--- src/rtl/psr_bank.sv ---
// Banked program status register: the CPSR plus one SPSR and one return-bank link
// per exception bank. The bank is entered on exception entry and left on return.
module psr_bank #(
  parameter int          FULLW       = 32,
  parameter int          FLAGSW      = 4,
  parameter int          FLAGS_START = 28,
  parameter int          MODEW       = 5,
  parameter int          IBIT        = 7,
  parameter int          NBANK       = 4,
  parameter logic [31:0] RESET_VAL   = 32'h0000_00D3,
  localparam int         BW          = (NBANK > 1) ? $clog2(NBANK) : 1,
  localparam int         NLANE       = FULLW / 8
) (
  input  logic              clk_i,
  input  logic              rst_n_i,
  input  logic              stall_i,
  input  logic [FLAGSW-1:0] setflags_i,
  input  logic [FLAGSW-1:0] flagswd_i,
  input  logic              exc_req_i,
  input  logic [BW-1:0]     exc_bank_i,
  input  logic [MODEW-1:0]  exc_mode_i,
  input  logic              exc_ret_i,
  input  logic              msr_we_i,
  input  logic              msr_spsr_i,
  input  logic [NLANE-1:0]  msr_be_i,
  input  logic [FULLW-1:0]  msr_wd_i,
  output logic [FULLW-1:0]  cpsr_o,
  output logic [FULLW-1:0]  spsr_o,
  output logic [BW-1:0]     cur_bank_o,
  output logic              irq_masked_o,
  output logic              err_o
);

  logic [FULLW-1:0] cpsr_q, cpsr_d;
  logic [BW-1:0]    cur_bank_q, cur_bank_d;
  logic             err_q, err_d;
  // Entry 0 of each array belongs to the user bank and is never written.
  logic [FULLW-1:0] spsr_q [NBANK];
  logic [FULLW-1:0] spsr_d [NBANK];
  logic [BW-1:0]    prev_q [NBANK];
  logic [BW-1:0]    prev_d [NBANK];

  always_comb begin
    cpsr_d     = cpsr_q;
    cur_bank_d = cur_bank_q;
    err_d      = 1'b0;
    spsr_d     = spsr_q;
    prev_d     = prev_q;

    if (stall_i) begin
      err_d = 1'b0;
    end else if (exc_req_i) begin
      if (exc_bank_i == '0 || int'(exc_bank_i) >= NBANK) begin
        err_d = 1'b1;
      end else begin
        spsr_d[exc_bank_i]     = cpsr_q;
        prev_d[exc_bank_i]     = cur_bank_q;
        cur_bank_d             = exc_bank_i;
        cpsr_d[MODEW-1:0]      = exc_mode_i;
        cpsr_d[IBIT]           = 1'b1;
      end
    end else if (exc_ret_i) begin
      if (cur_bank_q == '0) begin
        err_d = 1'b1;
      end else begin
        cpsr_d     = spsr_q[cur_bank_q];
        cur_bank_d = prev_q[cur_bank_q];
      end
    end else if (msr_we_i) begin
      if (!msr_spsr_i) begin
        // User mode may only touch the flag byte; other lanes drop silently.
        for (int k = 0; k < NLANE; k++) begin
          if (msr_be_i[k] && (cur_bank_q != '0 || k == NLANE - 1)) begin
            cpsr_d[8*k +: 8] = msr_wd_i[8*k +: 8];
          end
        end
      end else if (cur_bank_q == '0) begin
        err_d = 1'b1;
      end else begin
        for (int k = 0; k < NLANE; k++) begin
          if (msr_be_i[k]) begin
            spsr_d[cur_bank_q][8*k +: 8] = msr_wd_i[8*k +: 8];
          end
        end
      end
    end else begin
      for (int i = 0; i < FLAGSW; i++) begin
        if (setflags_i[i]) begin
          cpsr_d[FLAGS_START+i] = flagswd_i[i];
        end
      end
    end
  end

  always_ff @(posedge clk_i or negedge rst_n_i) begin
    if (!rst_n_i) begin
      cpsr_q     <= RESET_VAL[FULLW-1:0];
      cur_bank_q <= '0;
      err_q      <= 1'b0;
      for (int b = 0; b < NBANK; b++) begin
        spsr_q[b] <= '0;
        prev_q[b] <= '0;
      end
    end else begin
      cpsr_q     <= cpsr_d;
      cur_bank_q <= cur_bank_d;
      err_q      <= err_d;
      spsr_q     <= spsr_d;
      prev_q     <= prev_d;
    end
  end

  assign cpsr_o       = cpsr_q;
  assign spsr_o       = (cur_bank_q == '0) ? '0 : spsr_q[cur_bank_q];
  assign cur_bank_o   = cur_bank_q;
  assign irq_masked_o = cpsr_q[IBIT];
  assign err_o        = err_q;

endmodule

--- config.mk ---
export PLATFORM = asap7
export DESIGN_NAME = psr_bank
export DESIGN_NICKNAME = d
export VERILOG_FILES = /design/src/rtl/psr_bank.sv
export SDC_FILE = /design/constraint.sdc
export NUM_CORES = 1
export LEC_CHECK = 0
export ABC_CLOCK_PERIOD_IN_PS = 300
export BUFFER_PORTS_ARGS = -buffer_cell BUFx3_ASAP7_75t_R
export CORE_ASPECT_RATIO = 0.8
export CORE_MARGIN = 1
export CORE_UTILIZATION = 45
export CORNER = TC
export CTS_CLUSTER_SIZE = 16
export DETAILED_ROUTE_END_ITERATION = 8
export GPL_ROUTABILITY_DRIVEN = 0
export PLACE_DENSITY = 0.67
export SLEW_MARGIN = 25
export SYNTH_ARGS = -nofsm -noshare
export SYNTH_HDL_FRONTEND = slang
export SYNTH_SLANG_ARGS = --single-unit
--- constraint.sdc ---
# times in ps, capacitances in fF
create_clock -name clk_i -period 300 [get_ports clk_i]
set_input_delay 15 -clock clk_i [delete_from_list [all_inputs] [get_ports clk_i]]
set_output_delay 15 -clock clk_i [all_outputs]
set_load 1 [all_outputs]
==> results of run 1 <==
## worst min path at each step
stage	from	endpoint	slack, ps
floorplan	rst_n_i	cpsr_o[0]	-12
global placement	rst_n_i	cpsr_o[19]	33
detailed placement	rst_n_i	cpsr_o[19]	32
CTS	msr_spsr_i	err_o	3
global route	stall_i	cpsr_o[0]	2
finish	stall_i	cpsr_o[3]	4
## Yosys cell counts
cell and number:
OR3x1 13, INVx2 1, AND5x1 1, NAND2x2 4, OAI21x1 15, NAND3x2 8, AND3x1 5, BUFx3 3
BUFx4f 1, AOI22x1 1, BUFx2 57, BUFx6f 14, NAND2x1 112, OA211x2 27, AOI21x1 13, OA21x2 117
INVx1 44, BUFx4 2, AO21x1 52, AND2x2 54, AOI211x1 1, OR2x2 42, AO31x2 1, TIEHIx1 1
AO32x1 100, DFFASRHQNx1 137, NOR2x1 25, OAI22x1 32
## worst max-delay path, cell delays in order (launching register included)
cell and delay, ps:
DFFASRHQNx1 61, BUFx6f 28, BUFx12f 22, AND2x2 24, AO21x1 24, OAI22x1 19
BUFx3 24
## layout make-up
cell class,count,area (sq um),share of cell area (%)
tap,110,3.208,1.978
multi-input combinational,629,66.60,41.06
sequential,137,51.93,32.02
timing repair buffer,314,27.60,17.02
clock inverter,12,1.152,0.7101
inverter,45,2.027,1.249
tie,137,5.992,3.694
clock buffer,20,3.689,2.274
## flip-flops by register name (all words and copies together), names as in the netlist
name and count:
cpsr_o 32, cur_bank_o 2, spsr_q 96, err_o 1, prev_q 6
## logic make-up (layout without fill, tap and decap cells)
kind of cell,Yosys count,in the layout,synth area share [%]
flops,137,137,41.38
simple gates,264,270,19.91
buf+inv,122,391,6.981
other cells,1,137,0.03485
compound gates,359,359,31.70
## power by group
part           switching, W  internal [W]
clock network      0.000250      0.000272
logic              0.000715      0.000915
registers          0.000193      0.000903
## metrics by stage
stage / instances / worst slack, ps / area [sq um]
after CTS: 1390 / -10.41 / 159.4
after detailed placement: 1212 / -7.508 / 142.6
final: 1404 / -8.426 / 162.2
after global routing: 1404 / -15.57 / 162.2
after floorplan: 1019 / 9.867 / 131.5
after global placement: 1212 / -3.401 / 142.6
## metal layers
layer / vias to the layer above / wire length, um / track usage (%)
M2: 6093 / 1267 / 29.78
M6: 0 / 0 / 0
M4: 95 / 538 / 3.079
M5: 0 / 82 / 2.345
M3: 1014 / 1680 / 23.46
M1: 3847 / - / -
M7: - / 0 / 0
## timing repair
item	CTS	global route
hold buffers	132	0
pin swaps	7	15
gates cloned	4	5
gates resized for setup	20	21
endpoints found under the hold margin	160	0
setup endpoints to repair	96	68
setup buffers	10	9
==> qor.yml, run 1 <==
status:
  status: "finished with violations"
  violations: "setup timing"
place:
  dpl.hpwl_um: 2144
  port_buffers: 125
cells_and_area:
  drive_gt1_share_pct: 47.30
  syn_to_final_growth_pct: 29.23
  layout.nets: 1339
  final_core_util_pct: 58.63
  final_cell_mix: "BUFx3, DFFASRHQNx1, TIEHIx1"
  n_fill_cell: 1502
  n_antenna_cell: 0
  final_common_cell: "BUFx3"
clock_tree:
  insertion_delay_ps: 86
  cts_buffers: 17
  root_buffer: "BUFx4"
  h-tree-depth: 4
  clk_pin_slew_ps: 16
  clock-sinks: 137
  cts_tree: "built"
  cts_buffer_depth: 2
routing:
  vias: 11050
  avgRoutedWirePerCell_um: 2.541
  routed_via_density: 7.870
  route.detailed.drc: 0
  drt-total-wl_um: 3568
  dr.pass1.iters: 4
  first_iter_violations: 262
  drtAntennaViolNets: 0
global_route:
  grt_pass1_vias: 9631
  globalRouteTotalUtil_pct: 11.97
  grt_max_degree: 34
  grt_pass1_wl_um: 5270
  grt-ovfl-total: 0
synth:
  yosysSeqAreaShare_pct: 41.38
  synth_largest_area_cell: "DFFASRHQNx1"
  syn_inst: 883
  syn_area_per_cell_sq_um: 0.1422
  netlist_area_sq_um: 125.5
  synth_area_leaders: "DFFASRHQNx1, OA21x2, AO32x1"
  yosys_warnings: 1
  synth-seq-cells: 137
  synth_cell_types: 28
  synth.top_cell.area_share_pct: 41.38
floorplanning:
  die_x_um: 20.67
  die_area_sq_um: 350.1
  start_util_pct: 45.37
  io_pins: 126
  core-area_sq_um: 276.7
  fp.dieH_um: 16.94
  row_count: 55
critical_path:
  r2r_slack_ps: 3
  r2r.worst_path.cells: 8
  reg2reg_to: "cpsr_o[0]"
  path_class: "reg -> out"
  crit_path_end: "spsr_o[26]"
  crit_arrival_ps: 293
  endpoint_kind: "primary output"
  reg2reg_from: "cur_bank_o[1]"
  cp_data_required_time_ps: 285
  crit_path_max_fanout: 16
  cp-startpoint: "cur_bank_o[0]"
  cp-start-kind: "flop"
sta:
  grt_setup_unrepaired: "yes"
  max_freq_mhz: 3242
  tightest_slew_ps: 161.3
  fin_crit_ps: 308.4
  slew_headroom_pct: 49.60
  period_share_pct: 102.8
  slew_violations: 0
  setup_viol: 32
  fin_skew_ps: 5.378
  setup_tns_ps: -125.6
  hold_violations: 0
  fin_ws_ps: -8.426
  whs_ps: 3.519
min_path:
  min_path_cells: 5
  hold_class: "in -> reg"
power:
  vdd_drop_max_uv: 7455
  power_density_nw_per_um2: 20020
  p_leak_nw: 122.7
  p_total_w: 0.003248
flow_run:
  drv_cap: 0
(Power assumes the default switching activity.)
==> run 2: changes to the inputs <==
==> constraint.sdc (replaced) <==
# times in ps, capacitances in fF
create_clock -name clk_i -period 300 [get_ports clk_i]
set_input_delay 45 -clock clk_i [delete_from_list [all_inputs] [get_ports clk_i]]
set_output_delay 45 -clock clk_i [all_outputs]
set_load 1 [all_outputs]
==> qor.yml, run 2 (synthesized netlist as in run 1, its figures left out) <==
status:
  status: "finished with violations"  # unchanged
  violations: "setup timing"  # unchanged
sta:
  period_share_pct: 114.4  # was 102.8%
  fin_skew_ps: 6.202  # was 5.378 ps
  max_freq_mhz: 2914  # was 3242 MHz
  setup_tns_ps: -3000  # was -125.6 ps
  fin_crit_ps: 343.2  # was 308.4 ps
  hold_violations: 0  # unchanged
  tightest_slew_ps: 121.8  # was 161.3 ps
  slew_headroom_pct: 61.92  # was 49.60%
  fin_ws_ps: -43.20  # was -8.426 ps
  grt_setup_unrepaired: "yes"  # unchanged
  setup_viol: 122  # was 32
  whs_ps: 5.171  # was 3.519 ps
  slew_violations: 0  # unchanged
clock_tree:
  cts_buffer_depth: 2  # unchanged
  root_buffer: "BUFx4"  # unchanged
  cts_tree: "built"  # unchanged
  cts_buffers: 17  # unchanged
  clock-sinks: 137  # unchanged
  insertion_delay_ps: 87  # was 86 ps
  clk_pin_slew_ps: 18  # was 16 ps
  h-tree-depth: 4  # unchanged
power:
  p_leak_nw: 122.5  # was 122.7 nW
  vdd_drop_max_uv: 7105  # was 7455 uV
  power_density_nw_per_um2: 20580  # was 20020 nW/um^2
routing:
  wl_m2_um: 1311  # was 1267 um
  drt-total-wl_um: 3604  # was 3568 um
  dr.pass1.iters: 4  # unchanged
  vias: 10950  # was 11050
  drtAntennaViolNets: 0  # unchanged
  wl_m3_um: 1689  # was 1680 um
  route.detailed.drc: 0  # unchanged
  avgRoutedWirePerCell_um: 2.712  # was 2.541 um
  routed_via_density: 8.242  # was 7.870
  first_iter_violations: 285  # was 262
  wl_m4_um: 538  # unchanged
global_route:
  grt_pass1_vias: 9177  # was 9631
  grt_pass1_wl_um: 5113  # was 5270 um
  globalRouteTotalUtil_pct: 11.65  # was 11.97%
  grt_max_degree: 34  # unchanged
  grt-ovfl-total: 0  # unchanged
cells_and_area:
  syn_to_final_growth_pct: 27.54  # was 29.23%
  layout.nets: 1265  # was 1339
  final_common_cell: "BUFx3"  # unchanged
  stdcell_area_sq_um: 160.1  # was 162.2 sq um
  final_cell_mix: "BUFx3, DFFASRHQNx1, TIEHIx1"  # unchanged
  largest_reg_flops: 96  # unchanged
  drive_gt1_share_pct: 45.04  # was 47.30%
  regMostFlops: "spsr_q"  # unchanged
  n_antenna_cell: 0  # unchanged
min_path:
  min_path_cells: 4  # was 5
  hold_class: "in -> reg"  # unchanged
floorplanning:
  die_x_um: 20.67  # unchanged
  fp.dieH_um: 16.94  # unchanged
  row_count: 55  # unchanged
  start_util_pct: 45.37  # unchanged
  io_pins: 126  # unchanged
  die_area_sq_um: 350.1  # unchanged
  core-area_sq_um: 276.7  # unchanged
critical_path:
  endpoint_kind: "primary output"  # unchanged
  r2r.worst_path.cells: 10  # was 8
  crit_path_max_fanout: 16  # unchanged
  r2r_slack_ps: -32  # was 3 ps
  cp_data_required_time_ps: 255  # was 285 ps
  crit_arrival_ps: 298  # was 293 ps
  cp-start-kind: "flop"  # unchanged
  path_class: "reg -> out"  # unchanged
place:
  place_area_sq_um: 143.6  # was 142.6 sq um
  dpl.hpwl_um: 2201  # was 2144 um
  port_buffers: 125  # unchanged
flow_run:
  drv_cap: 0  # unchanged
==> run 2: cell count changes in the layout (fill, tap and decap cells not counted), moves of 2 or more <==
cell / before / now
BUFx10: 17 / 23
NAND2x1: 111 / 96
BUFx2: 134 / 29
INVx4: 5 / 3
BUFx3: 155 / 171
BUFx6f: 21 / 24
AND2x4: 1 / 13
AND2x2: 53 / 41
OA21x2: 117 / 119
NAND2x2: 6 / 22
NAND3x2: 13 / 15
BUFx4f: 0 / 3
==> run 2: cell type report <==
class | instances | area (sq um)
timing repair buffer | 235 | 22.54
clock buffer | 21 | 4.184
sequential | 137 | 51.93
tap | 110 | 3.208
clock inverter | 10 | 1.196
inverter | 45 | 2.012
tie | 137 | 5.992
multi-input combinational | 634 | 69.02
fill | 1488 | 116.6
==> run 2: timing repair <==
action,in CTS,in global routing
hold buffers,22,6
pin swaps,69,28
endpoints found under the hold margin,43,6
setup endpoints to repair,50,145
setup buffers,12,18
gates cloned,6,12
gates resized for setup,26,56
==> run 2: worst max-delay path, cell delays in order, from the launching register on <==
cell         delay (ps)
DFFASRHQNx1          61
BUFx6f               26
BUFx6f               27
AND2x2               26
AO21x1               23
OAI22x1              19
BUFx3                25
==> run 2: metrics by stage <==
step	util, %	total power (W)	cells	setup slack (ps)
after global placement	51.92	0.002572	1223	5.105
final	57.87	0.003294	1329	-43.20
after detailed placement	51.92	0.002583	1223	0.8583
after global routing	57.87	0.003393	1329	-51.40
after CTS	55.54	0.003174	1294	-50.13
after floorplan	-	0.002167	1019	9.867
==> run 2: layer usage <==
metal | part of all wire, % | track usage, % | vias up
M6 | 0 | 0 | 0
M1 | - | - | 3703
M3 | 47 | 22.18 | 1046
M4 | 15 | 2.880 | 88
M5 | 1.8 | 2.039 | 0
M2 | 36 | 30.11 | 6117
M7 | 0 | 0 | -
==> run 2: where the power goes <==
group / total [W] / switching [W] / internal (W)
clock: 0.000550 / 0.000243 / 0.000307
combinational: 0.00163 / 0.000720 / 0.000913
sequential: 0.00111 / 0.000208 / 0.000903
==> run 2: worst paths after layout <==
path / start / endpoint
worst max-delay path: cur_bank_o[0] / spsr_o[15]
worst min-delay path: setflags_i[1] / cpsr_o[29]
worst max register to register: cur_bank_o[0] / spsr_q[56]
worst min register to register: cpsr_o[24] / cpsr_o[24]
max in group asynchronous: rst_n_i / spsr_q[75]
min in group asynchronous: rst_n_i / spsr_q[64]
==> run 3: changes to the inputs <==
- TNS_END_PERCENT: unset -> 1
==> qor.yml, run 3 (synthesized netlist as in run 1, its figures left out) <==
sta:
  setup_tns_ps: -3225  # was -3000 ps
  fin_skew_ps: 5.510  # was 6.202 ps
  fin_ws_ps: -41.78  # was -43.20 ps
  hold_violations: 0  # unchanged
  grt_setup_unrepaired: "yes"  # unchanged
  setup_viol: 131  # was 122
  whs_ps: 4.537  # was 5.171 ps
  fin_crit_ps: 341.8  # was 343.2 ps
  slew_headroom_pct: 66.71  # was 61.92%
  tightest_slew_ps: 106.5  # was 121.8 ps
  slew_violations: 0  # unchanged
  period_share_pct: 113.9  # was 114.4%
  max_freq_mhz: 2926  # was 2914 MHz
cells_and_area:
  layout.nets: 1225  # was 1265
  largest_reg_flops: 96  # unchanged
  stdcell_area_sq_um: 153.3  # was 160.1 sq um
  regMostFlops: "spsr_q"  # unchanged
  n_antenna_cell: 0  # unchanged
  final_cell_mix: "BUFx3, DFFASRHQNx1, TIEHIx1"  # unchanged
  drive_gt1_share_pct: 41.90  # was 45.04%
  syn_to_final_growth_pct: 22.12  # was 27.54%
  final_common_cell: "BUFx3"  # unchanged
  n_fill_cell: 1513  # was 1488
clock_tree:
  h-tree-depth: 4  # unchanged
  insertion_delay_ps: 86  # was 87 ps
  root_buffer: "BUFx4"  # unchanged
  clock-sinks: 137  # unchanged
  cts_tree: "built"  # unchanged
  clk_pin_slew_ps: 17  # was 18 ps
  cts_buffers: 17  # unchanged
  cts_buffer_depth: 2  # unchanged
critical_path:
  crit_path_max_fanout: 16  # unchanged
  cp-start-kind: "flop"  # unchanged
  slowest_delay_ps: 61  # about the same
  path_cells: "BUFx6f, BUFx6f, AND2x2, AO21x1, OAI22x1, BUFx3"  # unchanged
  reg2reg_to: "spsr_q[33]"  # was spsr_q[56]
  crit_arrival_ps: 297  # was 298 ps
  cp-startpoint: "cur_bank_o[0]"  # unchanged
  crit_path_end: "spsr_o[15]"  # unchanged
  r2r.worst_path.cells: 8  # was 10
  r2r_slack_ps: -36  # was -32 ps
  worst_path_max_delay_cell: "DFFASRHQNx1"  # unchanged
  reg2reg_from: "cur_bank_o[0]"  # unchanged
  path_class: "reg -> out"  # unchanged
  endpoint_kind: "primary output"  # unchanged
  crit_top_cell: "BUFx6f"  # unchanged
  cp_data_required_time_ps: 255  # about the same
routing:
  drtAntennaViolNets: 0  # unchanged
  first_iter_violations: 283  # was 285
  vias: 10390  # was 10950
  dr.pass1.iters: 4  # unchanged
  drt-total-wl_um: 3310  # was 3604 um
  route.detailed.drc: 0  # unchanged
  routed_via_density: 8.060  # was 8.242
  avgRoutedWirePerCell_um: 2.568  # was 2.712 um
global_route:
  grt_max_degree: 34  # unchanged
  globalRouteTotalUtil_pct: 11.23  # was 11.65%
  grt_pass1_vias: 9043  # was 9177
  grt-ovfl-total: 0  # unchanged
  grt_pass1_wl_um: 4949  # was 5113 um
floorplanning:
  die_x_um: 20.67  # unchanged
  die_area_sq_um: 350.1  # unchanged
  core-area_sq_um: 276.7  # unchanged
  row_count: 55  # unchanged
  io_pins: 126  # unchanged
  start_util_pct: 45.37  # unchanged
  fp.dieH_um: 16.94  # unchanged
place:
  dpl.hpwl_um: 2201  # unchanged
  port_buffers: 125  # unchanged
  place_area_sq_um: 143.6  # unchanged
flow_run:
  drv_cap: 0  # unchanged
status:
  violations: "setup timing"  # unchanged
  status: "finished with violations"  # unchanged
power:
  power_density_nw_per_um2: 20960  # was 20580 nW/um^2
  vdd_drop_max_uv: 6645  # was 7105 uV
  p_leak_nw: 113.2  # was 122.5 nW
min_path:
  hold_class: "in -> reg"  # unchanged
[run 3: cell types whose count changed in the layout (fill, tap and decap cells not counted), sizes merged]
| cell | before | now |
|---|---|---|
| NAND2 | 118 | 116 |
| NAND3 | 15 | 8 |
| OA21 | 119 | 117 |
| BUF | 256 | 227 |
[run 3: cell type report]
class | instances | area (sq um) | area share (%)
sequential | 137 | 51.93 | 33.88
tap | 110 | 3.208 | 2.093
inverter | 45 | 2.012 | 1.313
clock buffer | 21 | 4.184 | 2.730
multi-input combinational | 623 | 65.49 | 42.73
clock inverter | 10 | 1.196 | 0.7800
timing repair buffer | 206 | 19.26 | 12.57
tie | 137 | 5.992 | 3.909
[run 3: timing repair]
action                                  4_1_cts  5_1_grt
cloned                                        0        3
resized for setup                             8       31
hold buffers                                 22        5
setup buffers                                 3        2
pin swaps                                    82       40
hold endpoints to repair                     43        5
endpoints found under the setup margin       50      144
[run 3: power breakdown]
group	internal [W]	total (W)	switching, W
Sequential	0.000903	0.00110	0.000197
Clock	0.000307	0.000551	0.000244
Combinational	0.000871	0.00156	0.000689
Total	0.00208	0.00321	0.00113
[run 3: routing by layer]
metal	part of all wire, %	wire (um)	track usage [%]	vias to the layer above
M6	0	0	0	0
M2	38	1274	28.83	5816
M3	46	1538	21.43	890
M5	1.9	63	2.039	0
M4	13	433	2.847	74
M1	-	-	-	3609
M7	0	0	0	-
[run 3: worst max-delay path: cells and delay by family, from the launching register on]
family,cells,cell delay [ps]
flip-flops,1,61
buffers and inverters,3,77
AND/OR/NAND/NOR,1,26
AO/OA/AOI/OAI,2,42
[run 3: worst min path at each step]
stage	slack, ps	depth (start not counted)	from	end
after floorplan	18	0	rst_n_i	cpsr_o[0]
after global placement	57	1	cpsr_o[26]	cpsr_o[26]
after detailed placement	57	1	cpsr_o[24]	cpsr_o[24]
after CTS	0.1	4	msr_wd_i[3]	cpsr_o[3]
after global routing	0.8	3	msr_wd_i[18]	spsr_q[50]
final	5	4	setflags_i[1]	cpsr_o[29]
[run 3: through the flow]
step | std cells | utilization, % | setup WS [ps] | total power (W)
floorplan | 1019 | - | 9.867 | 0.002167
global placement | 1223 | 51.92 | 5.105 | 0.002572
detailed placement | 1223 | 51.92 | 0.8583 | 0.002583
CTS | 1279 | 54.62 | -50.13 | 0.003147
global route | 1289 | 55.40 | -50.49 | 0.003311
finish | 1289 | 55.40 | -41.78 | 0.003212
